[src/rtl/lsu_pkg.sv]
// Shared constants and types for the load/store unit: funct3 encodings, FSM state,
// fault codes and the registered memory-request payload.
package lsu_pkg;

    localparam int unsigned XLEN = 32;
    localparam int unsigned F3_W_BITS = 3;

    localparam logic [F3_W_BITS-1:0] F3_B  = 3'b000;
    localparam logic [F3_W_BITS-1:0] F3_H  = 3'b001;
    localparam logic [F3_W_BITS-1:0] F3_W  = 3'b010;
    localparam logic [F3_W_BITS-1:0] F3_BU = 3'b100;
    localparam logic [F3_W_BITS-1:0] F3_HU = 3'b101;

    typedef enum logic [1:0] {
        IDLE   = 2'b00,
        ACCESS = 2'b01,
        RESP   = 2'b10
    } lsu_state_e;

    typedef enum logic [1:0] {
        FLT_NONE    = 2'b00,
        FLT_MISAL   = 2'b01,
        FLT_RANGE   = 2'b10,
        FLT_ILLEGAL = 2'b11
    } lsu_fault_e;

    typedef struct packed {
        logic                 read;
        logic                 write;
        logic [XLEN-1:0]      addr;
        logic [XLEN-1:0]      wdata;
        logic [F3_W_BITS-1:0] funct3;
    } lsu_mem_req_t;

    // Access size in bytes from funct3[1:0]; 2'b11 is never legal so its value is irrelevant.
    function automatic logic [2:0] access_size(input logic [1:0] sz);
        case (sz)
            2'b00:   access_size = 3'd1;
            2'b01:   access_size = 3'd2;
            default: access_size = 3'd4;
        endcase
    endfunction

endpackage

[src/rtl/lsu_check.sv]
// Combinational request checker: illegal funct3 beats misalignment, which beats range.
module lsu_check
    import lsu_pkg::*;
#(
    parameter int unsigned MEM_BYTES = 4096
) (
    input  logic                 i_is_store,
    input  logic [F3_W_BITS-1:0] i_funct3,
    input  logic [XLEN-1:0]      i_addr,
    output lsu_fault_e           o_fault_c
);

    logic        w_illegal;
    logic        w_misal;
    logic        w_range;
    logic [XLEN:0] w_last;

    always_comb begin
        if (i_is_store) begin
            w_illegal = i_funct3[2] | (i_funct3[1:0] == 2'b11);
        end else begin
            w_illegal = (i_funct3[1:0] == 2'b11) | (i_funct3[2] & i_funct3[1]);
        end
    end

    assign w_misal = ((i_funct3[1:0] == 2'b01) & i_addr[0]) |
                     ((i_funct3[1:0] == 2'b10) & (i_addr[1:0] != 2'b00));

    // 33-bit last-byte address so accesses near 2^32 cannot wrap back into range.
    assign w_last  = {1'b0, i_addr} + (XLEN+1)'(access_size(i_funct3[1:0])) - (XLEN+1)'(1);
    assign w_range = (w_last >= (XLEN+1)'(MEM_BYTES));

    always_comb begin
        o_fault_c = FLT_NONE;
        if (w_illegal) begin
            o_fault_c = FLT_ILLEGAL;
        end else if (w_misal) begin
            o_fault_c = FLT_MISAL;
        end else if (w_range) begin
            o_fault_c = FLT_RANGE;
        end
    end

endmodule

[src/rtl/load_store_unit.sv]
// Load/store front end: accepts one request, drives the data memory for a single cycle,
// and holds the response (or fault) until writeback consumes it.
module load_store_unit
    import lsu_pkg::*;
#(
    parameter int unsigned MEM_BYTES = 4096,
    parameter int unsigned RD_W      = 5
) (
    input  logic                 clk,
    input  logic                 rst_n,
    input  logic                 req_valid,
    output logic                 req_ready,
    input  logic                 req_is_store,
    input  logic [F3_W_BITS-1:0] req_funct3,
    input  logic [XLEN-1:0]      req_addr,
    input  logic [XLEN-1:0]      req_wdata,
    input  logic [RD_W-1:0]      req_rd,
    output logic                 mem_read,
    output logic                 mem_write,
    output logic [XLEN-1:0]      mem_addr,
    output logic [XLEN-1:0]      mem_wdata,
    output logic [F3_W_BITS-1:0] mem_funct3,
    input  logic [XLEN-1:0]      mem_rdata,
    output logic                 rsp_valid,
    input  logic                 rsp_ready,
    output logic                 rsp_is_load,
    output logic [XLEN-1:0]      rsp_data,
    output logic [RD_W-1:0]      rsp_rd,
    output logic [1:0]           rsp_fault,
    output logic [XLEN-1:0]      rsp_fault_addr
);

    lsu_state_e   r_state;
    lsu_mem_req_t r_mem;
    lsu_fault_e   w_fault;
    logic         w_accept;

    lsu_check #(
        .MEM_BYTES (MEM_BYTES)
    ) u_check (
        .i_is_store (req_is_store),
        .i_funct3   (req_funct3),
        .i_addr     (req_addr),
        .o_fault_c  (w_fault)
    );

    assign w_accept   = req_valid & req_ready;

    assign mem_read   = r_mem.read;
    assign mem_write  = r_mem.write;
    assign mem_addr   = r_mem.addr;
    assign mem_wdata  = r_mem.wdata;
    assign mem_funct3 = r_mem.funct3;

    // The memory request register is non-zero only while in ACCESS.
    always_ff @(posedge clk or negedge rst_n) begin
        if (!rst_n) begin
            r_state        <= IDLE;
            r_mem          <= '0;
            req_ready      <= 1'b1;
            rsp_valid      <= 1'b0;
            rsp_is_load    <= 1'b0;
            rsp_data       <= '0;
            rsp_rd         <= '0;
            rsp_fault      <= 2'b00;
            rsp_fault_addr <= '0;
        end else begin
            case (r_state)
                IDLE: begin
                    if (w_accept) begin
                        req_ready <= 1'b0;
                        rsp_rd    <= req_rd;
                        rsp_data  <= '0;
                        rsp_fault <= w_fault;
                        if (w_fault != FLT_NONE) begin
                            // A faulted load has no result, so WB must not write rsp_rd.
                            rsp_is_load    <= 1'b0;
                            rsp_fault_addr <= req_addr;
                            rsp_valid      <= 1'b1;
                            r_state        <= RESP;
                        end else begin
                            rsp_is_load    <= ~req_is_store;
                            rsp_fault_addr <= '0;
                            r_mem.read     <= ~req_is_store;
                            r_mem.write    <= req_is_store;
                            r_mem.addr     <= req_addr;
                            r_mem.wdata    <= req_wdata;
                            r_mem.funct3   <= req_funct3;
                            r_state        <= ACCESS;
                        end
                    end
                end
                ACCESS: begin
                    if (r_mem.read) begin
                        rsp_data <= mem_rdata;
                    end
                    r_mem     <= '0;
                    rsp_valid <= 1'b1;
                    r_state   <= RESP;
                end
                RESP: begin
                    if (rsp_ready) begin
                        rsp_valid <= 1'b0;
                        req_ready <= 1'b1;
                        r_state   <= IDLE;
                    end
                end
                default: begin
                    r_mem     <= '0;
                    rsp_valid <= 1'b0;
                    req_ready <= 1'b1;
                    r_state   <= IDLE;
                end
            endcase
        end
    end

endmodule
[config.mk]
export PLATFORM = ihp-sg13g2
export DESIGN_NAME = load_store_unit
export DESIGN_NICKNAME = d
export VERILOG_FILES = /design/src/rtl/lsu_pkg.sv /design/src/rtl/lsu_check.sv /design/src/rtl/load_store_unit.sv
export SDC_FILE = /design/constraint.sdc
export NUM_CORES = 1
export LEC_CHECK = 0
export ABC_AREA = 0
export BUFFER_PORTS_ARGS = -buffer_cell sg13g2_buf_2
export CORE_MARGIN = 22
export CORE_UTILIZATION = 53
export CTS_CLUSTER_SIZE = 5
export DETAILED_ROUTE_END_ITERATION = 7
export GPL_TIMING_DRIVEN = 0
export PLACE_DENSITY_LB_ADDON = 0.15
export SKIP_CTS_REPAIR_TIMING = 1
export SYNTH_ARGS = -nofsm -noshare
export SYNTH_HDL_FRONTEND = slang
export SYNTH_SLANG_ARGS = --single-unit
[constraint.sdc]
create_clock -name clk -period 3 [get_ports clk]
set_input_delay 0.3 -clock clk [delete_from_list [all_inputs] [get_ports clk]]
set_output_delay 0.3 -clock clk [all_outputs]
set_load 0.02 [all_outputs]
[ihp-sg13g2_excerpts/config.mk]
# Some lines of ihp-sg13g2/config.mk
# The design's config.mk overrides what is set with ?=.
export DONT_USE_CELLS += \
sg13g2_lgcp_1 \
sg13g2_sighold \
sg13g2_slgcp_1 \
sg13g2_dfrbp_2
export IO_PLACER_V ?= Metal2
export IO_PLACER_H ?= Metal3
export CORE_MARGIN ?= 17.5
export PLACE_DENSITY ?= 0.65
export MIN_ROUTING_LAYER    ?= Metal2
export MAX_ROUTING_LAYER    ?= Metal5
[ihp-sg13g2_excerpts/tech.lef]
# Some lines of ihp-sg13g2/lef/sg13g2_tech.lef
LAYER Metal2
  TYPE ROUTING ;
  DIRECTION VERTICAL ;
  PITCH 0.48 ;
  WIDTH 0.20 ;
END Metal2
LAYER Metal3
  TYPE ROUTING ;
  DIRECTION HORIZONTAL ;
  PITCH 0.42 ;
  WIDTH 0.20 ;
END Metal3
LAYER Metal4
  TYPE ROUTING ;
  DIRECTION VERTICAL ;
  PITCH 0.48 ;
  WIDTH 0.20 ;
END Metal4
LAYER Metal5
  TYPE ROUTING ;
  DIRECTION HORIZONTAL ;
  PITCH 0.42 ;
  WIDTH 0.20 ;
END Metal5
# Some lines of ihp-sg13g2/lef/sg13g2_stdcell.lef
SITE CoreSite
  CLASS CORE ;
  SIZE 0.48 BY 3.78 ;
END CoreSite
[ihp-sg13g2_excerpts/setRC.tcl]
# Some lines of ihp-sg13g2/setRC.tcl
# kohm/um and pF/um, for estimates until the routed wires are extracted.
set_layer_rc -layer Metal2 -resistance 2.53519E-03 -capacitance 1.69121E-04
set_layer_rc -layer Metal3 -resistance 1.54329E-03 -capacitance 1.82832E-04
set_layer_rc -layer Metal4 -resistance 6.31424E-04 -capacitance 1.66454E-04
set_layer_rc -layer Metal5 -resistance 6.84051E-04 -capacitance 8.57431E-05
set_wire_rc -signal -resistance 2.07259E-03 -capacitance 1.73072E-04
set_wire_rc -clock -resistance 2.48603E-03 -capacitance 1.44812E-04
[ihp-sg13g2_excerpts/cells.lib]
/* An excerpt, not the whole library; the values are those that the flow read. It holds, for a
   selection of cell families, the type with the most total area after synthesis (run 1). It also
   covers part of the worst setup path after synthesis (run 1). Some of that path's arcs have their
   delay table, with only the index points near the path's slews and loads. Of an arc's conditions,
   only those that set its delay on the path are kept. Further tables are examples, with their first
   few index points only. Other cells, attributes and tables are omitted. */
/* ihp-sg13g2/lib/sg13g2_stdcell_typ_1p20V_25C.lib */
library (sg13g2_stdcell_typ_1p20V_25C) {
  delay_model : table_lookup;
  capacitive_load_unit (1,pf);
  leakage_power_unit : "1pW";
  time_unit : "1ns";
  voltage_unit : "1V";
  nom_temperature : 25;
  nom_voltage : 1.2;
  operating_conditions (sg13g2_stdcell_typ_1p20V_25C) {
    process : 1;
    temperature : 25;
    voltage : 1.2;
  }
  power_lut_template (POWER_7x7ds1) {
    variable_1 : input_transition_time;
    variable_2 : total_output_net_capacitance;
  }
  lu_table_template (TIMING_DELAY_7x7ds1) {
    variable_1 : input_net_transition;
    variable_2 : total_output_net_capacitance;
  }
  power_lut_template (passive_POWER_7x1ds1) {
    variable_1 : input_transition_time;
  }
  cell (sg13g2_a221oi_1) {
    area : 14.5152;
    pin (Y) {
      direction : "output";
      function : "!((A1*A2)+(B1*B2)+C1)";
      timing () {
        related_pin : "B1";
        timing_sense : negative_unate;
        timing_type : combinational;
        when : "(A1 * !A2 * B2 * !C1)";
        cell_rise (TIMING_DELAY_7x7ds1) {
          index_1 ("0.0186, 0.0966");
          index_2 ("0.001, 0.0234");
          values ( \
            "0.0954356, 0.296232", \
            "0.122105, 0.32595" \
          );
        }
      }
    }
    pin (A1) {
      direction : "input";
      capacitance : 0.00296655;
      rise_capacitance : 0.00294125;
      fall_capacitance : 0.00299185;
    }
    pin (A2) {
      direction : "input";
      capacitance : 0.00300247;
      rise_capacitance : 0.00305076;
      fall_capacitance : 0.00295419;
    }
    pin (B1) {
      direction : "input";
      capacitance : 0.00292453;
      rise_capacitance : 0.00291621;
      fall_capacitance : 0.00293285;
    }
    pin (B2) {
      direction : "input";
      capacitance : 0.00302059;
      rise_capacitance : 0.00308525;
      fall_capacitance : 0.00295594;
    }
    pin (C1) {
      direction : "input";
      capacitance : 0.0028559;
      rise_capacitance : 0.00293337;
      fall_capacitance : 0.00277843;
    }
  }
  cell (sg13g2_buf_8) {
    area : 23.5872;
    pin (X) {
      direction : "output";
      function : "A";
      timing () {
        related_pin : "A";
        timing_sense : positive_unate;
        timing_type : combinational;
        cell_fall (TIMING_DELAY_7x7ds1) {
          index_1 ("0.0186, 0.0966, 0.174");
          index_2 ("0.001, 0.1872");
          values ( \
            "0.0630408, 0.128584", \
            "0.100198, 0.166951", \
            "0.124937, 0.193854" \
          );
        }
      }
    }
    pin (A) {
      direction : "input";
      capacitance : 0.00856578;
      rise_capacitance : 0.00870885;
      fall_capacitance : 0.00842272;
    }
  }
  cell (sg13g2_dfrbpq_1) {
    area : 48.9888;
    cell_leakage_power : 510.516;
    pin (Q) {
      direction : "output";
      function : "IQ";
    }
    pin (CLK) {
      direction : "input";
      capacitance : 0.00276968;
      rise_capacitance : 0.00296935;
      fall_capacitance : 0.00253673;
      internal_power () {
        rise_power (passive_POWER_7x1ds1) {
          index_1 ("0.0186, 0.0966, 0.174");
          values ( \
            "0.0110468, 0.0106605, 0.0106869" \
          );
        }
      }
    }
    pin (D) {
      direction : "input";
      capacitance : 0.00141962;
      rise_capacitance : 0.00140953;
      fall_capacitance : 0.00142972;
    }
    pin (RESET_B) {
      direction : "input";
      capacitance : 0.00508666;
      rise_capacitance : 0.00509659;
      fall_capacitance : 0.00507838;
    }
    ff (IQ,IQN) {
      clear : "RESET_B'";
      clocked_on : "CLK";
      next_state : "D";
    }
  }
  cell (sg13g2_mux2_1) {
    area : 18.144;
    cell_leakage_power : 246.339;
    pin (X) {
      direction : "output";
      function : "(!S*A0)+(S*A1)";
      timing () {
        related_pin : "S";
        timing_sense : negative_unate;
        timing_type : combinational;
        when : "(A0 * !A1)";
        cell_fall (TIMING_DELAY_7x7ds1) {
          index_1 ("0.0186, 0.0966");
          index_2 ("0.001, 0.0234");
          values ( \
            "0.138607, 0.204684", \
            "0.171992, 0.237997" \
          );
        }
      }
    }
    pin (A0) {
      direction : "input";
      capacitance : 0.00278055;
      rise_capacitance : 0.00282301;
      fall_capacitance : 0.00273808;
    }
    pin (A1) {
      direction : "input";
      capacitance : 0.00288461;
      rise_capacitance : 0.0029269;
      fall_capacitance : 0.00284232;
    }
    pin (S) {
      direction : "input";
      capacitance : 0.00505031;
      rise_capacitance : 0.00509659;
      fall_capacitance : 0.00500403;
    }
  }
  cell (sg13g2_nand4_1) {
    area : 10.8864;
    cell_leakage_power : 91.5718;
    pin (Y) {
      direction : "output";
      function : "!(A*B*C*D)";
      timing () {
        related_pin : "A";
        timing_sense : negative_unate;
        timing_type : combinational;
        cell_fall (TIMING_DELAY_7x7ds1) {
          index_1 ("0.0186, 0.0966, 0.174, 0.3294");
          index_2 ("0.001, 0.0234, 0.039");
          values ( \
            "0.0571422, 0.23621, 0.358715", \
            "0.0832838, 0.269501, 0.392465", \
            "0.101703, 0.302745, 0.426483", \
            "0.128065, 0.362824, 0.492718" \
          );
        }
      }
    }
    pin (A) {
      direction : "input";
      capacitance : 0.00287103;
      rise_capacitance : 0.00290247;
      fall_capacitance : 0.00283958;
    }
    pin (B) {
      direction : "input";
      capacitance : 0.00301034;
      rise_capacitance : 0.00310698;
      fall_capacitance : 0.00291369;
    }
    pin (C) {
      direction : "input";
      capacitance : 0.00302907;
      rise_capacitance : 0.00313842;
      fall_capacitance : 0.00291972;
    }
    pin (D) {
      direction : "input";
      capacitance : 0.00299934;
      rise_capacitance : 0.00312127;
      fall_capacitance : 0.00287742;
    }
  }
  cell (sg13g2_nor4_2) {
    area : 21.7728;
    pin (Y) {
      direction : "output";
      function : "!(A+B+C+D)";
      timing () {
        related_pin : "A";
        timing_sense : negative_unate;
        timing_type : combinational;
        cell_rise (TIMING_DELAY_7x7ds1) {
          index_1 ("0.0186, 0.0966");
          index_2 ("0.001, 0.0468");
          values ( \
            "0.111204, 0.386114", \
            "0.13666, 0.41212" \
          );
        }
      }
    }
    pin (A) {
      direction : "input";
      capacitance : 0.00575888;
      rise_capacitance : 0.00569235;
      fall_capacitance : 0.0058254;
    }
    pin (B) {
      direction : "input";
      capacitance : 0.00571716;
      rise_capacitance : 0.00569981;
      fall_capacitance : 0.0057345;
    }
    pin (C) {
      direction : "input";
      capacitance : 0.00567206;
      rise_capacitance : 0.00570015;
      fall_capacitance : 0.00564397;
    }
    pin (D) {
      direction : "input";
      capacitance : 0.00553397;
      rise_capacitance : 0.00571868;
      fall_capacitance : 0.00534926;
    }
  }
  cell (sg13g2_o21ai_1) {
    area : 9.072;
    cell_leakage_power : 126.64;
    pin (Y) {
      direction : "output";
      function : "!((A1+A2)*B1)";
      timing () {
        related_pin : "B1";
        timing_sense : negative_unate;
        timing_type : combinational;
        when : "(!A1 * A2)";
        cell_fall (TIMING_DELAY_7x7ds1) {
          index_1 ("0.0186, 0.0966, 0.174");
          index_2 ("0.001, 0.0234");
          values ( \
            "0.0305325, 0.125421", \
            "0.0513187, 0.164905", \
            "0.0623565, 0.198658" \
          );
        }
      }
      internal_power () {
        related_pin : "B1";
        rise_power (POWER_7x7ds1) {
          index_1 ("0.0186, 0.0966, 0.174");
          index_2 ("0.001, 0.0234");
          values ( \
            "0.00172614, 0.00224959", \
            "0.00156982, 0.00200902", \
            "0.00172095, 0.00186158" \
          );
        }
      }
    }
    pin (A1) {
      direction : "input";
      capacitance : 0.00337155;
      rise_capacitance : 0.00346418;
      fall_capacitance : 0.00327892;
    }
    pin (A2) {
      direction : "input";
      capacitance : 0.0033406;
      rise_capacitance : 0.00352754;
      fall_capacitance : 0.00315366;
    }
    pin (B1) {
      direction : "input";
      capacitance : 0.00320963;
      rise_capacitance : 0.00329962;
      fall_capacitance : 0.00311964;
    }
  }
  cell (sg13g2_or4_1) {
    area : 14.5152;
    pin (X) {
      direction : "output";
      function : "(A+B+C+D)";
      timing () {
        related_pin : "B";
        timing_sense : positive_unate;
        timing_type : combinational;
        cell_fall (TIMING_DELAY_7x7ds1) {
          index_1 ("0.0186, 0.0966, 0.174");
          index_2 ("0.001, 0.0234");
          values ( \
            "0.181325, 0.268258", \
            "0.207851, 0.294941", \
            "0.227657, 0.315357" \
          );
        }
      }
    }
    pin (A) {
      direction : "input";
      capacitance : 0.00258785;
      rise_capacitance : 0.00260102;
      fall_capacitance : 0.00257468;
    }
    pin (B) {
      direction : "input";
      capacitance : 0.00249715;
      rise_capacitance : 0.00253225;
      fall_capacitance : 0.00246206;
    }
    pin (C) {
      direction : "input";
      capacitance : 0.00246439;
      rise_capacitance : 0.00251537;
      fall_capacitance : 0.00241342;
    }
    pin (D) {
      direction : "input";
      capacitance : 0.00238229;
      rise_capacitance : 0.00248657;
      fall_capacitance : 0.00227801;
    }
  }
}
# After elaboration in Yosys (flattened, before gate mapping)
# Cells that the tools add are included.
[op_classes]
n_eq_ne = 10
n_addsub = 2
n_mux = 24
order_cmp = 1
reduce_logical = 11
bitwise = 10
[op_table]
columns = ["op", "count"]
rows = [
  ["69-bit two-way mux", 2],
  ["69-bit case mux with 2 select lines", 1],
  ["32-bit two-way mux", 3],
  ["32-bit case mux with 2 select lines", 1],
  ["32-bit by 3-bit adder with 33-bit output", 1],
  ["33-bit by 13-bit >= comparator with 1-bit output, second input constant", 1],
  ["33-bit by 1-bit subtractor with 33-bit output, second input constant", 1],
  ["2-bit two-way mux", 6],
  ["3-bit AND reduction", 4],
  ["2-bit inequality test, second input constant", 5],
  ["1-bit two-way mux", 7],
  ["2-bit equality test, second input constant", 3],
  ["1-bit case mux with 3 select lines", 2],
  ["2-bit case mux with 3 select lines", 1],
  ["3-bit case mux with 2 select lines", 1],
  ["2-bit nonzero test", 3],
  ["1-bit AND", 4],
  ["2-bit by 1-bit equality test with 1-bit output, second input constant", 2],
  ["2-bit logical NOT", 2],
  ["2-bit AND reduction", 2],
  ["1-bit NOT", 3],
  ["1-bit OR", 3],
]
[word_totals]
elab_cells = 71
regBits = 145
output_inout_bits = 143

# Depth between registers and ports, before layout
# Gate-level depths: netlist (run 1).
[logic_depth]
word_depth = 12
depth_mapped = 13
mapped_depth_nobuf = 9

# Hierarchy
# Synthesis (run 1) repeated with hierarchy kept, for this count alone.
[hier_totals]
hier_cells = 863
area_unflattened_um2 = 14074.5
[modules_own_cells]
columns = ["module", "instances", "cells_each", "area_each_um2"]
rows = [
  ["load_store_unit", 1, 678, 12180.6],
  ["lsu_check", 1, 185, 1893.9],
]

# Worst setup path before layout (run 1)
# Ideal clock, no wire load.
[synth_path]
kind = "input port to flip-flop"
from = "input port req_addr[24]"
to = "register r_mem, in the netlist mem_read"
path_buffers = 2
t_arrival_ns = 2.087
required_time_ns = 2.878
stages = 11
setup_ns = 0.122
setup_slack_ns = 0.792
cell_sequence = "buf_8 > or4_1 > or4_1 > a221oi_1 > and4_1 > o21ai_1 > nor4_2 > nand4_1 > nor4_2 > buf_8 > mux2_1"
[synth_via]
elab_chain_len = 9
[synth_rtl]
columns = ["item", "line", "rtl"]
rows = [
  ["start, declared", "load_store_unit.sv:15", "input logic [XLEN-1:0] req_addr,"],
  ["32-bit by 3-bit adder with 33-bit output", "lsu_check.sv:30", "assign w_last = {1'b0, i_addr} + (XLEN+1)'(access_size(i_funct3[1:0])) - (XLEN+1)'(1);"],
  ["33-bit by 1-bit subtractor with 33-bit output", "lsu_check.sv:30", ""],
  ["33-bit by 13-bit >= comparator with 1-bit output", "lsu_check.sv:31", "assign w_range = (w_last >= (XLEN+1)'(MEM_BYTES));"],
  ["2-bit two-way mux", "lsu_check.sv:39", "end else if (w_range) begin"],
  ["2-bit two-way mux", "lsu_check.sv:37", "end else if (w_misal) begin"],
  ["2-bit two-way mux", "lsu_check.sv:35", "if (w_illegal) begin"],
  ["2-bit nonzero test", "load_store_unit.sv:75", "if (w_fault != FLT_NONE) begin"],
  ["2-bit inequality test (no source line)", "-", ""],
  ["3-bit AND reduction (no source line)", "-", ""],
  ["end, declared", "load_store_unit.sv:34", "lsu_mem_req_t r_mem;"],
]
# No other way between the ends.
# A chain may end at the register's enable or synchronous reset.

# Final worst setup path (run 1)
[layout_path]
from = "input port req_addr[16]"
to = "register r_mem, in the netlist mem_wdata[19]"
# The elaborated chain is that of the path after synthesis.

# The excerpt's cells in the synthesized netlist (run 1)
[synth_cell_usage]
columns = ["cell", "count", "total_area_um2"]
rows = [
  ["dfrbpq_1", 145, 7103.4],
  ["o21ai_1", 115, 1043.3],
  ["mux2_1", 39, 707.6],
  ["nand4_1", 51, 555.2],
  ["buf_8", 5, 117.9],
  ["nor4_2", 4, 87.1],
  ["a221oi_1", 4, 58.1],
  ["or4_1", 3, 43.5],
  ["other types (25)", 445, 3949.6],
  ["all cells", 811, 13665.7],
]

# Cell delays on the worst setup path before layout (run 1)
# Ideal clock, no wire load.
[synth_path_start]
kind = "input port to flip-flop"
port_arrival_ns = 0.3000
[synth_arcs]
columns = ["cell", "pins", "edges", "input_slew_ns", "load_pF", "arc_delay_ns"]
rows = [
  ["buf_8", "A -> X", "fall -> fall", 0.0000, 0.0255, 0.0628],
  ["or4_1", "B -> X", "fall -> fall", 0.0245, 0.0052, 0.1994],
  ["or4_1", "C -> X", "fall -> fall", 0.0490, 0.0029, 0.1837],
  ["a221oi_1", "B1 -> Y", "fall -> rise", 0.0419, 0.0026, 0.1174],
  ["and4_1", "D -> X", "rise -> rise", 0.1031, 0.0033, 0.1779],
  ["o21ai_1", "B1 -> Y", "rise -> fall", 0.0404, 0.0058, 0.0579],
  ["nor4_2", "A -> Y", "fall -> rise", 0.0543, 0.0053, 0.1484],
  ["nand4_1", "A -> Y", "rise -> fall", 0.1119, 0.0173, 0.2245],
  ["nor4_2", "B -> Y", "fall -> rise", 0.2270, 0.0240, 0.2999],
  ["buf_8", "A -> X", "rise -> rise", 0.2722, 0.0510, 0.1619],
  ["mux2_1", "S -> X", "rise -> fall", 0.0488, 0.0014, 0.1528],
]
[synth_path_end]
t_arrival_ns = 2.0867
required_time_ns = 2.8782
setup_slack_ns = 0.7915

==> summary.txt, run 1 <==
CLOCK NETWORK
-------------------------------------------------------------------------------
Clock insertion delay at the later pin of the skew report                370 ps
Maximum level of the CTS H-tree                                               5
TritonCTS clock tree                                                      built
Max Root-Sink Buffers                                                         3
CTS clk-pin slew, worst paths                                             30 ps
Cell at the root of the clock tree                                 sg13g2_buf_8
Num CTS Buffers                                                              49
Clock sink count                                                            145

FINAL LAYOUT
-------------------------------------------------------------------------------
Leading cell type in the layout, fill and taps excluded            sg13g2_buf_2
Final Cell Area                                                    0.0180 sq mm
Fraction of layout cells with a size suffix above 1                       27.3%
Commonest cells after routing, fill and taps aside                 249 x sg13g2_buf_2, 145 x sg13g2_dfrbpq_1, 133 x sg13g2_buf_1
Number of inserted diodes                                                     0
Layout overhead on the synthesized area                                   31.9%
Final core utilization                                                    70.8%
Fin nets                                                                   1294

LOGIC SYNTHESIS
-------------------------------------------------------------------------------
Post-Syn Area                                                      0.0137 sq mm
Synthesized area per cell                                            16.9 sq um
Yosys reg bits                                                              145
Fraction of the yosys area taken by sequential cells                      52.0%
Syn. warnings                                                                 1
Synthesized Nets                                                            920
Unique cell type count in the Yosys netlist                                  33
Number of standard cells after synthesis                                    811
Main flop type after synthesis                                     sg13g2_dfrbpq_1

WORST SETUP PATH
-------------------------------------------------------------------------------
Critical register-to-register path endpoint                        mem_wdata[9]$_DFFE_PN0P_
Depth of the worst register-to-register path                                 14
Highest net fanout along the worst path                                       8
Slack of the worst reg-to-reg path                                       700 ps
Endpoint kind of the worst setup timing path                          flip-flop
Worst path required time                                                3240 ps
Startpoint of the worst-slack reg-to-reg timing path               r_state[1]$_DFFE_PN0P_
Arr. time, crit path                                                    2860 ps
Crit path kind                                                        in -> reg
Startpoint type of the worst setup path                              input port

POWER
-------------------------------------------------------------------------------
Total power of the final layout                                         6250 uW
Internal portion of total power                                         4930 uW
Switching power                                                         1320 uW
Clock share of power                                                      36.9%
Leakage power total                                                    0.599 uW
VDD IR-drop max                                                         5260 uV
Comb pwr share                                                            14.0%
Switching share of power                                                  21.1%
Sequential fraction of design power                                       49.2%
Pwr dens                                                            347 mW/mm^2

HOLD PATH
-------------------------------------------------------------------------------
Hold Crit Endpoint                                                 rsp_data[2]$_DFFE_PN0P_
Class of the tightest hold or removal check                           in -> reg
Hold path cells                                                               3
Worst Hold Launch                                                  mem_rdata[2]

STA
-------------------------------------------------------------------------------
Final-report hold violation count                                             0
Final count of pins violating max slew                                        0
Setup repair after global routing missed its margin                       false
Fraction of the cycle the final worst path needs                          87.3%
Setup violations, final                                                       0
Setup ws final                                                           381 ps
Tightest hold margin                                                    92.0 ps
Number of max-fanout violations in the final report                           1
Max Fclk                                                                382 MHz
Relative slew margins                                                     86.3%
Worst Max-Slew Pin Slew                                                  345 ps
Worst clock skew                                                        4.02 ps
Period minus WS final                                                   2620 ps

DETAILED ROUTING
-------------------------------------------------------------------------------
DR WL Metal4                                                            1.71 mm
Number of DRC markers after the initial detailed-route iteration            516
Via count of the routed design                                             7302
Metal2 wire length                                                      19.4 mm
Vias/cell                                                                  6.10
DRC Markers                                                                   0
Antenna viol nets, final                                                      0
Aggregate routed wire length                                            37.1 mm
Detailed-router iteration count before antenna repair                         4
Metal3 layer wire length in the routed design                           16.0 mm
Routed wire per std cell                                                31.0 um

STATUS
-------------------------------------------------------------------------------
Violations in the final reports                                    max-fanout violations
Result of the run                                                  complete, but fails checks

GLOBAL ROUTING
-------------------------------------------------------------------------------
Initial antenna violation count                                               0
Number of global-route vias before repair                                  7450
Pin count of the biggest net entering global routing                         17
First-pass GRT wire length                                              55.0 mm
GRT overflow                                                                  0
Total global routing track utilization                                    11.7%

PLACE
-------------------------------------------------------------------------------
HPWL reported at the end of detailed placement                          29.1 mm
GPL Wtd Cong                                                              0.616
Pre-CTS setup slack                                                    -10.6 ps
Number of input and output port buffers inserted                            234
Dpl cell area                                                      0.0164 sq mm

FLOORPLAN
-------------------------------------------------------------------------------
Die ar.                                                            0.0419 sq mm
Die width                                                                205 um
Core outline area                                                  0.0255 sq mm
Number of well taps                                                           0
I/O Pins                                                                    252
Initial cell density of the core                                          53.7%
Number of core rows                                                          42
Die span in y                                                            205 um

FLOW RUN
-------------------------------------------------------------------------------
MaxCap Viol Count                                                             0

==> how the worst max path moves through the flow <==
stage	from	to	slack, ps	cells past startpoint
after floorplan	req_addr[24]	mem_read$_DFFE_PN0P_	790	11
after global placement	req_addr[0]	mem_addr[9]$_DFFE_PN0P_	500	11
after detailed placement	req_addr[16]	mem_wdata[19]$_DFFE_PN0P_	-10	15
after CTS	req_addr[16]	mem_wdata[26]$_DFFE_PN0P_	380	15
after global routing	req_addr[16]	mem_wdata[18]$_DFFE_PN0P_	160	15
final	req_addr[16]	mem_wdata[19]$_DFFE_PN0P_	380	15
==> metal layers <==
layer,vias to the layer above,GRT usage [%],share of wire [%]
Metal1,3687,-,-
Metal2,3395,30.2,52
Metal4,3,0.457,4.6
Metal3,217,17.5,43
Metal5,-,0,0.032
==> through the flow <==
stage	setup TNS [ps]	cells
after global routing	0	1198
after CTS	0	1198
after global placement	0	1045
after detailed placement	-26.2	1134
after floorplan	0	811
final	0	1198
==> power groups by stage <==
stage	sequential, uW	clock, uW	combinational [uW]
floorplan	3270	0	247
global placement	3090	0	859
detailed placement	3090	0	884
CTS	3080	2310	886
global route	3100	2410	948
finish	3070	2310	874
==> cell usage after synthesis (all sizes together), types with 10 or more instances <==
master,n,area share [%]
nor2b,22,1.5
nand3,39,2.6
nor4,10,1.1
a21oi,21,1.4
buf,76,5.7
nand2,29,1.5
and2,23,1.5
nand2b,41,2.7
dfrbpq,145,52
nand4,51,4.1
o21ai,115,7.6
mux2,42,5.6
inv,65,2.6
nor2,35,1.9
nor3,41,3.0
==> worst max-delay path, stage by stage <==
cell and delay (ps):
sg13g2_buf_4 70, sg13g2_buf_1 140, sg13g2_buf_2 120, sg13g2_buf_1 190, sg13g2_nand3_1 130, sg13g2_o21ai_1 300
sg13g2_a22oi_1 170, sg13g2_nor4_2 180, sg13g2_nand4_1 260, sg13g2_nor4_2 220, sg13g2_buf_2 140, sg13g2_buf_1 190
sg13g2_buf_4 160, sg13g2_buf_1 180, sg13g2_o21ai_1 110
==> final cells by class <==
cell class / instances / area, sq um
flip-flops and latches: 145 / 7100
clock buffers: 49 / 1500
inverters: 65 / 354
fillers: 1202 / 7430
repair buffers: 323 / 2770
plain buffers: 76 / 778
clock inverters: 15 / 81.6
multi-input cells: 525 / 5430
==> kinds of logic (layout without fill, tap and decap cells) <==
| family | after synthesis | count (layout) | share of synthesized area [%] |
|---|---|---|---|
| xor gates and xnor gates | 9 | 9 | 0.956 |
| and+or+nand+nor | 316 | 316 | 22.2 |
| buffers and inverters | 141 | 528 | 8.28 |
| DFF | 145 | 145 | 52.0 |
| muxes | 42 | 42 | 5.62 |
| AOI/OAI and AO/OA | 158 | 158 | 11.0 |
==> sequential cells by signal (all words and copies together), names as in the netlist <==
signal	cells
mem_addr	32
mem_wdata	32
rsp_data	32
rsp_fault_addr	32
rsp_rd	5
mem_funct3	3
r_state	2
rsp_fault	2
mem_read	1
mem_write	1
req_ready	1
rsp_is_load	1
rsp_valid	1
(Power assumes the default switching activity.)
==> run 2: changes to the inputs <==
--- a/config.mk
+++ b/config.mk
@@ -9,9 +9,10 @@
 export BUFFER_PORTS_ARGS = -buffer_cell sg13g2_buf_2
 export CORE_MARGIN = 22
-export CORE_UTILIZATION = 53
+export CORE_UTILIZATION = 54
+export CTS_BUF_LIST = sg13g2_buf_2
 export CTS_CLUSTER_SIZE = 5
 export DETAILED_ROUTE_END_ITERATION = 7
 export GPL_TIMING_DRIVEN = 0
-export PLACE_DENSITY_LB_ADDON = 0.15
+export PLACE_DENSITY = 0.82
 export SKIP_CTS_REPAIR_TIMING = 1
 export SYNTH_ARGS = -nofsm -noshare
==> constraint.sdc (replaced) <==
create_clock -name clk -period 3 [get_ports clk]
set_input_delay 0.15 -clock clk [delete_from_list [all_inputs] [get_ports clk]]
set_output_delay 0.15 -clock clk [all_outputs]
set_load 0.02 [all_outputs]
==> run 2 against run 1 <==
  * The flow still finishes with violations (max-fanout violations)
  * Largest power group unchanged
  * Core utilization increased by 4.5 points
  * Sequential power about the same
  * Count of clock-buffer cells in the layout unchanged
  * Fmax decreased by 8.8%
  * Final area increased by 2.9%
  * Register-to-register slack got worse by 30 ps
  * Critical endpoint is now mem_wdata[24]$_DFFE_PN0P_
  * Die area decreased by 1.5%
  * First-iteration DRC count increased by 12%
  * Critical path type unchanged
  * Total power decreased by 22%
  * Via count increased by 11%
  * Non-clock buffer count increased by 97
  * Clock power decreased by 63%
==> summary.txt, run 2 (same netlist as run 1, synthesis figures left out) <==
WORST SETUP PATH
-------------------------------------------------------------------------------
Endpoint kind of the worst setup timing path                          flip-flop
Highest net fanout along the worst path                                       8
Startpoint type of the worst setup path                              input port
Startpoint of the worst-slack reg-to-reg timing path               r_state[1]$_DFFE_PN0P_
Worst path required time                                                3320 ps
Slack of the worst reg-to-reg path                                       670 ps
Arr. time, crit path                                                    3190 ps
Depth of the worst register-to-register path                                 14
Crit path kind                                                        in -> reg
Critical register-to-register path endpoint                        rsp_data[1]$_DFFE_PN0P_

DETAILED ROUTING
-------------------------------------------------------------------------------
Routed wire per std cell                                                31.4 um
DR WL Metal4                                                            2.23 mm
Detailed-router iteration count before antenna repair                         5
Vias/cell                                                                  6.28
DRC Markers                                                                   0
Metal2 wire length                                                      20.3 mm
Antenna viol nets, final                                                      0
Metal3 layer wire length in the routed design                           18.2 mm
Number of DRC markers after the initial detailed-route iteration            577
Via count of the routed design                                             8127
Aggregate routed wire length                                            40.7 mm

STA
-------------------------------------------------------------------------------
Final-report hold violation count                                             0
Number of max-fanout violations in the final report                           1
Setup ws final                                                           128 ps
Period minus WS final                                                   2870 ps
Setup repair after global routing missed its margin                       false
Fraction of the cycle the final worst path needs                          95.7%
Max Fclk                                                                348 MHz
Setup violations, final                                                       0
Final count of pins violating max slew                                        0
Relative slew margins                                                     86.3%
Worst Max-Slew Pin Slew                                                  343 ps
Setup TNS Final                                                            0 ps
Worst clock skew                                                        34.9 ps

GLOBAL ROUTING
-------------------------------------------------------------------------------
GRT overflow                                                                  0
First-pass GRT wire length                                              54.0 mm
Pin count of the biggest net entering global routing                         17
Total global routing track utilization                                    11.4%
Number of global-route vias before repair                                  7528
Initial antenna violation count                                               0

FINAL LAYOUT
-------------------------------------------------------------------------------
Fraction of layout cells with a size suffix above 1                       25.3%
Final core utilization                                                    75.3%
Final Cell Area                                                    0.0185 sq mm
Layout overhead on the synthesized area                                   35.7%
Fin nets                                                                   1391
Number of inserted diodes                                                     0
Final instance count without filler cells                                  1295
Leading cell type in the layout, fill and taps excluded            sg13g2_buf_2
Commonest cells after routing, fill and taps aside                 298 x sg13g2_buf_2, 145 x sg13g2_dfrbpq_1, 133 x sg13g2_buf_1

PLACE
-------------------------------------------------------------------------------
Placed cell count                                                          1134
Number of input and output port buffers inserted                            234
Dpl cell area                                                      0.0164 sq mm
GPL Wtd Cong                                                              0.617
HPWL reported at the end of detailed placement                          28.7 mm
Pre-CTS setup slack                                                      100 ps

CLOCK NETWORK
-------------------------------------------------------------------------------
Clock sink count                                                            145
Maximum level of the CTS H-tree                                               5
CTS clk-pin slew, worst paths                                             60 ps
TritonCTS clock tree                                                      built
Cell at the root of the clock tree                                 sg13g2_buf_2
Num CTS Buffers                                                              49
Max Root-Sink Buffers                                                         3
Clock insertion delay at the later pin of the skew report                470 ps

HOLD PATH
-------------------------------------------------------------------------------
Hold Crit Endpoint                                                 rsp_fault_addr[23]$_DFFE_PN0P_
Hold path cells                                                               3
Class of the tightest hold or removal check                           in -> reg
Worst Hold Launch                                                  req_addr[23]

FLOORPLAN
-------------------------------------------------------------------------------
Initial cell density of the core                                          55.5%
I/O Pins                                                                    252
Die span in y                                                            203 um
Number of well taps                                                           0
Die width                                                                203 um
Number of core rows                                                          41
Core outline area                                                  0.0246 sq mm
Die ar.                                                            0.0412 sq mm

STATUS
-------------------------------------------------------------------------------
Violations in the final reports                                    max-fanout violations
Result of the run                                                  complete, but fails checks

POWER
-------------------------------------------------------------------------------
VDD IR-drop max                                                         3260 uV
Pwr dens                                                            264 mW/mm^2
Leakage power total                                                    0.528 uW

FLOW RUN
-------------------------------------------------------------------------------
MaxCap Viol Count                                                             0

-- run 2: cell types whose count changed in the layout (fill, tap and decap cells not counted) --
cell	previous run	this run
sg13g2_dlygate4sd3_1	0	97
sg13g2_buf_2	249	298
sg13g2_buf_8	38	5
sg13g2_buf_16	17	1
-- run 2: final cells by class --
cell class / instances / area [sq um]
clock buffers: 49 / 445
multi-input cells: 525 / 5430
fillers: 1046 / 6080
repair buffers: 420 / 4350
inverters: 65 / 354
flip-flops and latches: 145 / 7100
clock inverters: 15 / 81.6
plain buffers: 76 / 778
-- run 2: through the flow --
step / hold slack (ps) / power (uW)
after detailed placement: 265 / 3970
after CTS: -166 / 4780
after floorplan: 247 / 3520
after global placement: 262 / 3940
final: 80.5 / 4900
after global routing: 29.9 / 5060
-- run 2: routing by layer --
metal	vias to the layer above	GRT usage, %	share of wire [%]
Metal5	-	0	0.032
Metal4	2	0.278	5.5
Metal3	351	19.2	45
Metal2	3909	26.9	50
Metal1	3865	-	-
-- run 2: where the power goes --
part | internal (uW) | switching (uW)
sequential | 2940 | 111
combinational | 438 | 547
clock | 337 | 519
-- run 2: worst max-delay path by stage --
| stage | from | to | slack (ps) |
|---|---|---|---|
| after floorplan | req_addr[24] | mem_read$_DFFE_PN0P_ | 940 |
| after global placement | req_addr[0] | mem_addr[5]$_DFFE_PN0P_ | 620 |
| after detailed placement | req_addr[22] | mem_wdata[27]$_DFFE_PN0P_ | 100 |
| after CTS | req_addr[22] | mem_wdata[24]$_DFFE_PN0P_ | 580 |
| after global routing | req_addr[5] | mem_wdata[24]$_DFFE_PN0P_ | 30 |
| final | req_addr[5] | mem_wdata[24]$_DFFE_PN0P_ | 130 |
-- run 2: worst max-delay path, cell delays in order --
cell and delay [ps]:
sg13g2_dlygate4sd3_1 410, sg13g2_buf_16 100, sg13g2_buf_1 140, sg13g2_or3_1 190, sg13g2_o21ai_1 50, sg13g2_o21ai_1 170, sg13g2_o21ai_1 240, sg13g2_nand2_1 100
sg13g2_a221oi_1 210, sg13g2_nand4_1 370, sg13g2_nor4_2 250, sg13g2_buf_2 150, sg13g2_buf_1 210, sg13g2_buf_4 170, sg13g2_buf_1 190, sg13g2_o21ai_1 100
==> run 3: changes to the inputs <==
Settings changed: CORE_ASPECT_RATIO set to 0.8.
==> run 3 against run 2 <==
  * The flow still finishes with violations (max-fanout violations)
  * Fmax increased by 1.8%
  * Non-clock buffer count stayed put
  * Routed wire length up 1.8%
  * Total power rose by 0.21%
  * Clock skew fell by 14 ps
  * Worst setup slack better by 51 ps
  * Register-to-register slack lost 80 ps
  * Sequential power about the same
  * Combinational power up 0.5%
==> summary.txt, run 3 (same netlist as run 1, synthesis figures left out) <==
STATUS
-------------------------------------------------------------------------------
Result of the run                                                  complete, but fails checks
Violations in the final reports                                    max-fanout violations

WORST SETUP PATH
-------------------------------------------------------------------------------
Crit-path cells                                                    dlygate4sd3_1, buf_2, buf_2, buf_1, nor2_1, nand2_1, a221oi_1, and4_1, o21ai_1, nor4_2, nand4_1, nor4_2, buf_2, buf_1, buf_4, buf_1, o21ai_1
Worst setup endpoint                                               mem_wdata[18]$_DFFE_PN0P_
Slack of the worst reg-to-reg path                                       590 ps
Highest net fanout along the worst path                                       8
Levels on crit path                                                          17
Endpoint kind of the worst setup timing path                          flip-flop
Startpoint type of the worst setup path                              input port
Worst path required time                                                3310 ps
Kind of cell adding the most delay to the critical path            buffers and inverters
Crit path kind                                                        in -> reg
Arr. time, crit path                                                    3130 ps
Count of buffer and inverter cells on the critical path                       8
Startpoint of the worst-slack reg-to-reg timing path               r_state[1]$_DFFE_PN0P_
Slowest CP cell                                                    sg13g2_dlygate4sd3_1
Critical register-to-register path endpoint                        mem_wdata[6]$_DFFE_PN0P_
Source of the critical timing path                                 req_addr[13]
Crit path largest cell delay                                             360 ps
Depth of the worst register-to-register path                                 14

STA
-------------------------------------------------------------------------------
Final count of pins violating max slew                                        0
Setup ws final                                                           179 ps
Period minus WS final                                                   2820 ps
Max Fclk                                                                354 MHz
Setup repair after global routing missed its margin                       false
Relative slew margins                                                     87.1%
Number of max-fanout violations in the final report                           1
Worst clock skew                                                        21.4 ps
Final-report hold violation count                                             0
Worst Max-Slew Pin Slew                                                  323 ps
Setup violations, final                                                       0
Fraction of the cycle the final worst path needs                          94.0%
Setup TNS Final                                                            0 ps

FLOORPLAN
-------------------------------------------------------------------------------
I/O Pins                                                                    252
Initial cell density of the core                                          55.0%
Die span in y                                                            186 um
Number of core rows                                                          37
Core outline area                                                  0.0248 sq mm
Die ar.                                                            0.0413 sq mm
Number of well taps                                                           0
Die width                                                                222 um

DETAILED ROUTING
-------------------------------------------------------------------------------
DR WL Metal4                                                            2.36 mm
Via count of the routed design                                             8039
Metal2 wire length                                                      20.1 mm
DRC Markers                                                                   0
Aggregate routed wire length                                            41.5 mm
Vias/cell                                                                  6.21
Detailed-router iteration count before antenna repair                         5
Antenna viol nets, final                                                      0
Metal3 layer wire length in the routed design                           19.0 mm
Routed wire per std cell                                                32.0 um
Number of DRC markers after the initial detailed-route iteration            629

FINAL LAYOUT
-------------------------------------------------------------------------------
Layout overhead on the synthesized area                                   35.8%
Fin nets                                                                   1391
Leading cell type in the layout, fill and taps excluded            sg13g2_buf_2
Number of inserted diodes                                                     0
Final instance count without filler cells                                  1295
Fraction of layout cells with a size suffix above 1                       25.3%
Final core utilization                                                    74.7%
Commonest cells after routing, fill and taps aside                 298 x sg13g2_buf_2, 145 x sg13g2_dfrbpq_1, 132 x sg13g2_buf_1

PLACE
-------------------------------------------------------------------------------
Pre-CTS setup slack                                                      122 ps
HPWL reported at the end of detailed placement                          28.5 mm
GPL Wtd Cong                                                              0.593
Number of input and output port buffers inserted                            234
Placed cell count                                                          1133

POWER
-------------------------------------------------------------------------------
Leakage power total                                                    0.545 uW
Pwr dens                                                            264 mW/mm^2
VDD IR-drop max                                                         3430 uV

CLOCK NETWORK
-------------------------------------------------------------------------------
Clock sink count                                                            145
TritonCTS clock tree                                                      built
Clock insertion delay at the later pin of the skew report                460 ps
Maximum level of the CTS H-tree                                               5
CTS clk-pin slew, worst paths                                             60 ps
Max Root-Sink Buffers                                                         3
Cell at the root of the clock tree                                 sg13g2_buf_2
Num CTS Buffers                                                              49

GLOBAL ROUTING
-------------------------------------------------------------------------------
GRT overflow                                                                  0
Initial antenna violation count                                               0
Total global routing track utilization                                    11.3%
First-pass GRT wire length                                              52.5 mm
Number of global-route vias before repair                                  7493
Pin count of the biggest net entering global routing                         17

HOLD PATH
-------------------------------------------------------------------------------
Class of the tightest hold or removal check                           in -> reg

FLOW RUN
-------------------------------------------------------------------------------
MaxCap Viol Count                                                             0

==> run 3: changes by cell type in the layout (fill, tap and decap cells not counted) <==
cell                  delta
sg13g2_buf_1             -1
sg13g2_dlygate4sd3_1     +1
==> run 3: per-stage QoR <==
stage                     cell area, sq um  power [uW]  hold slack, ps
after global routing                 18600        5070            26.1
after global placement               15800        3950             262
after detailed placement             16400        3970             265
after CTS                            17000        4770            -155
final                                18600        4910            74.8
after floorplan                      13700        3520             247
==> run 3: power breakdown <==
part	switching (uW)	internal, uW
Sequential	116	2940
Combinational	552	438
Clock	519	337
Total	1190	3720
==> run 3: how the worst min path moves through the flow <==
stage	slack [ps]	end	cells past startpoint	startpoint
after global routing	30	mem_addr[11]$_DFFE_PN0P_	4	req_addr[11]
after detailed placement	270	mem_addr[19]$_DFFE_PN0P_	2	mem_addr[19]$_DFFE_PN0P_
final	70	mem_addr[11]$_DFFE_PN0P_	4	req_addr[11]
after CTS	-150	mem_wdata[13]$_DFFE_PN0P_	3	req_wdata[13]
after global placement	260	mem_addr[17]$_DFFE_PN0P_	2	mem_addr[17]$_DFFE_PN0P_
after floorplan	250	mem_addr[0]$_DFFE_PN0P_	0	rst_n
==> run 3: cell type report <==
cell class / count / area, sq um
Sequential cell: 145 / 7100
Fill cell: 1041 / 6290
Multi-Input combinational cell: 525 / 5430
Timing Repair Buffer: 420 / 4360
Buffer: 76 / 778
Clock buffer: 49 / 445
Inverter: 65 / 354
Clock inverter: 15 / 81.6
==> run 3: tightest hold or removal path: cells and delay by family <==
kind          cells  cell delay (ps)
simple gates      1               70
buf+inv           2              160
mux               1              100
==> run 3: metal layers <==
| layer | part of all wire (%) | track usage, % | up-vias |
|---|---|---|---|
| Metal5 | 0.024 | 0 | - |
| Metal3 | 46 | 19.7 | 350 |
| Metal2 | 48 | 25.7 | 3819 |
| Metal4 | 5.7 | 0.405 | 2 |
| Metal1 | - | - | 3868 |
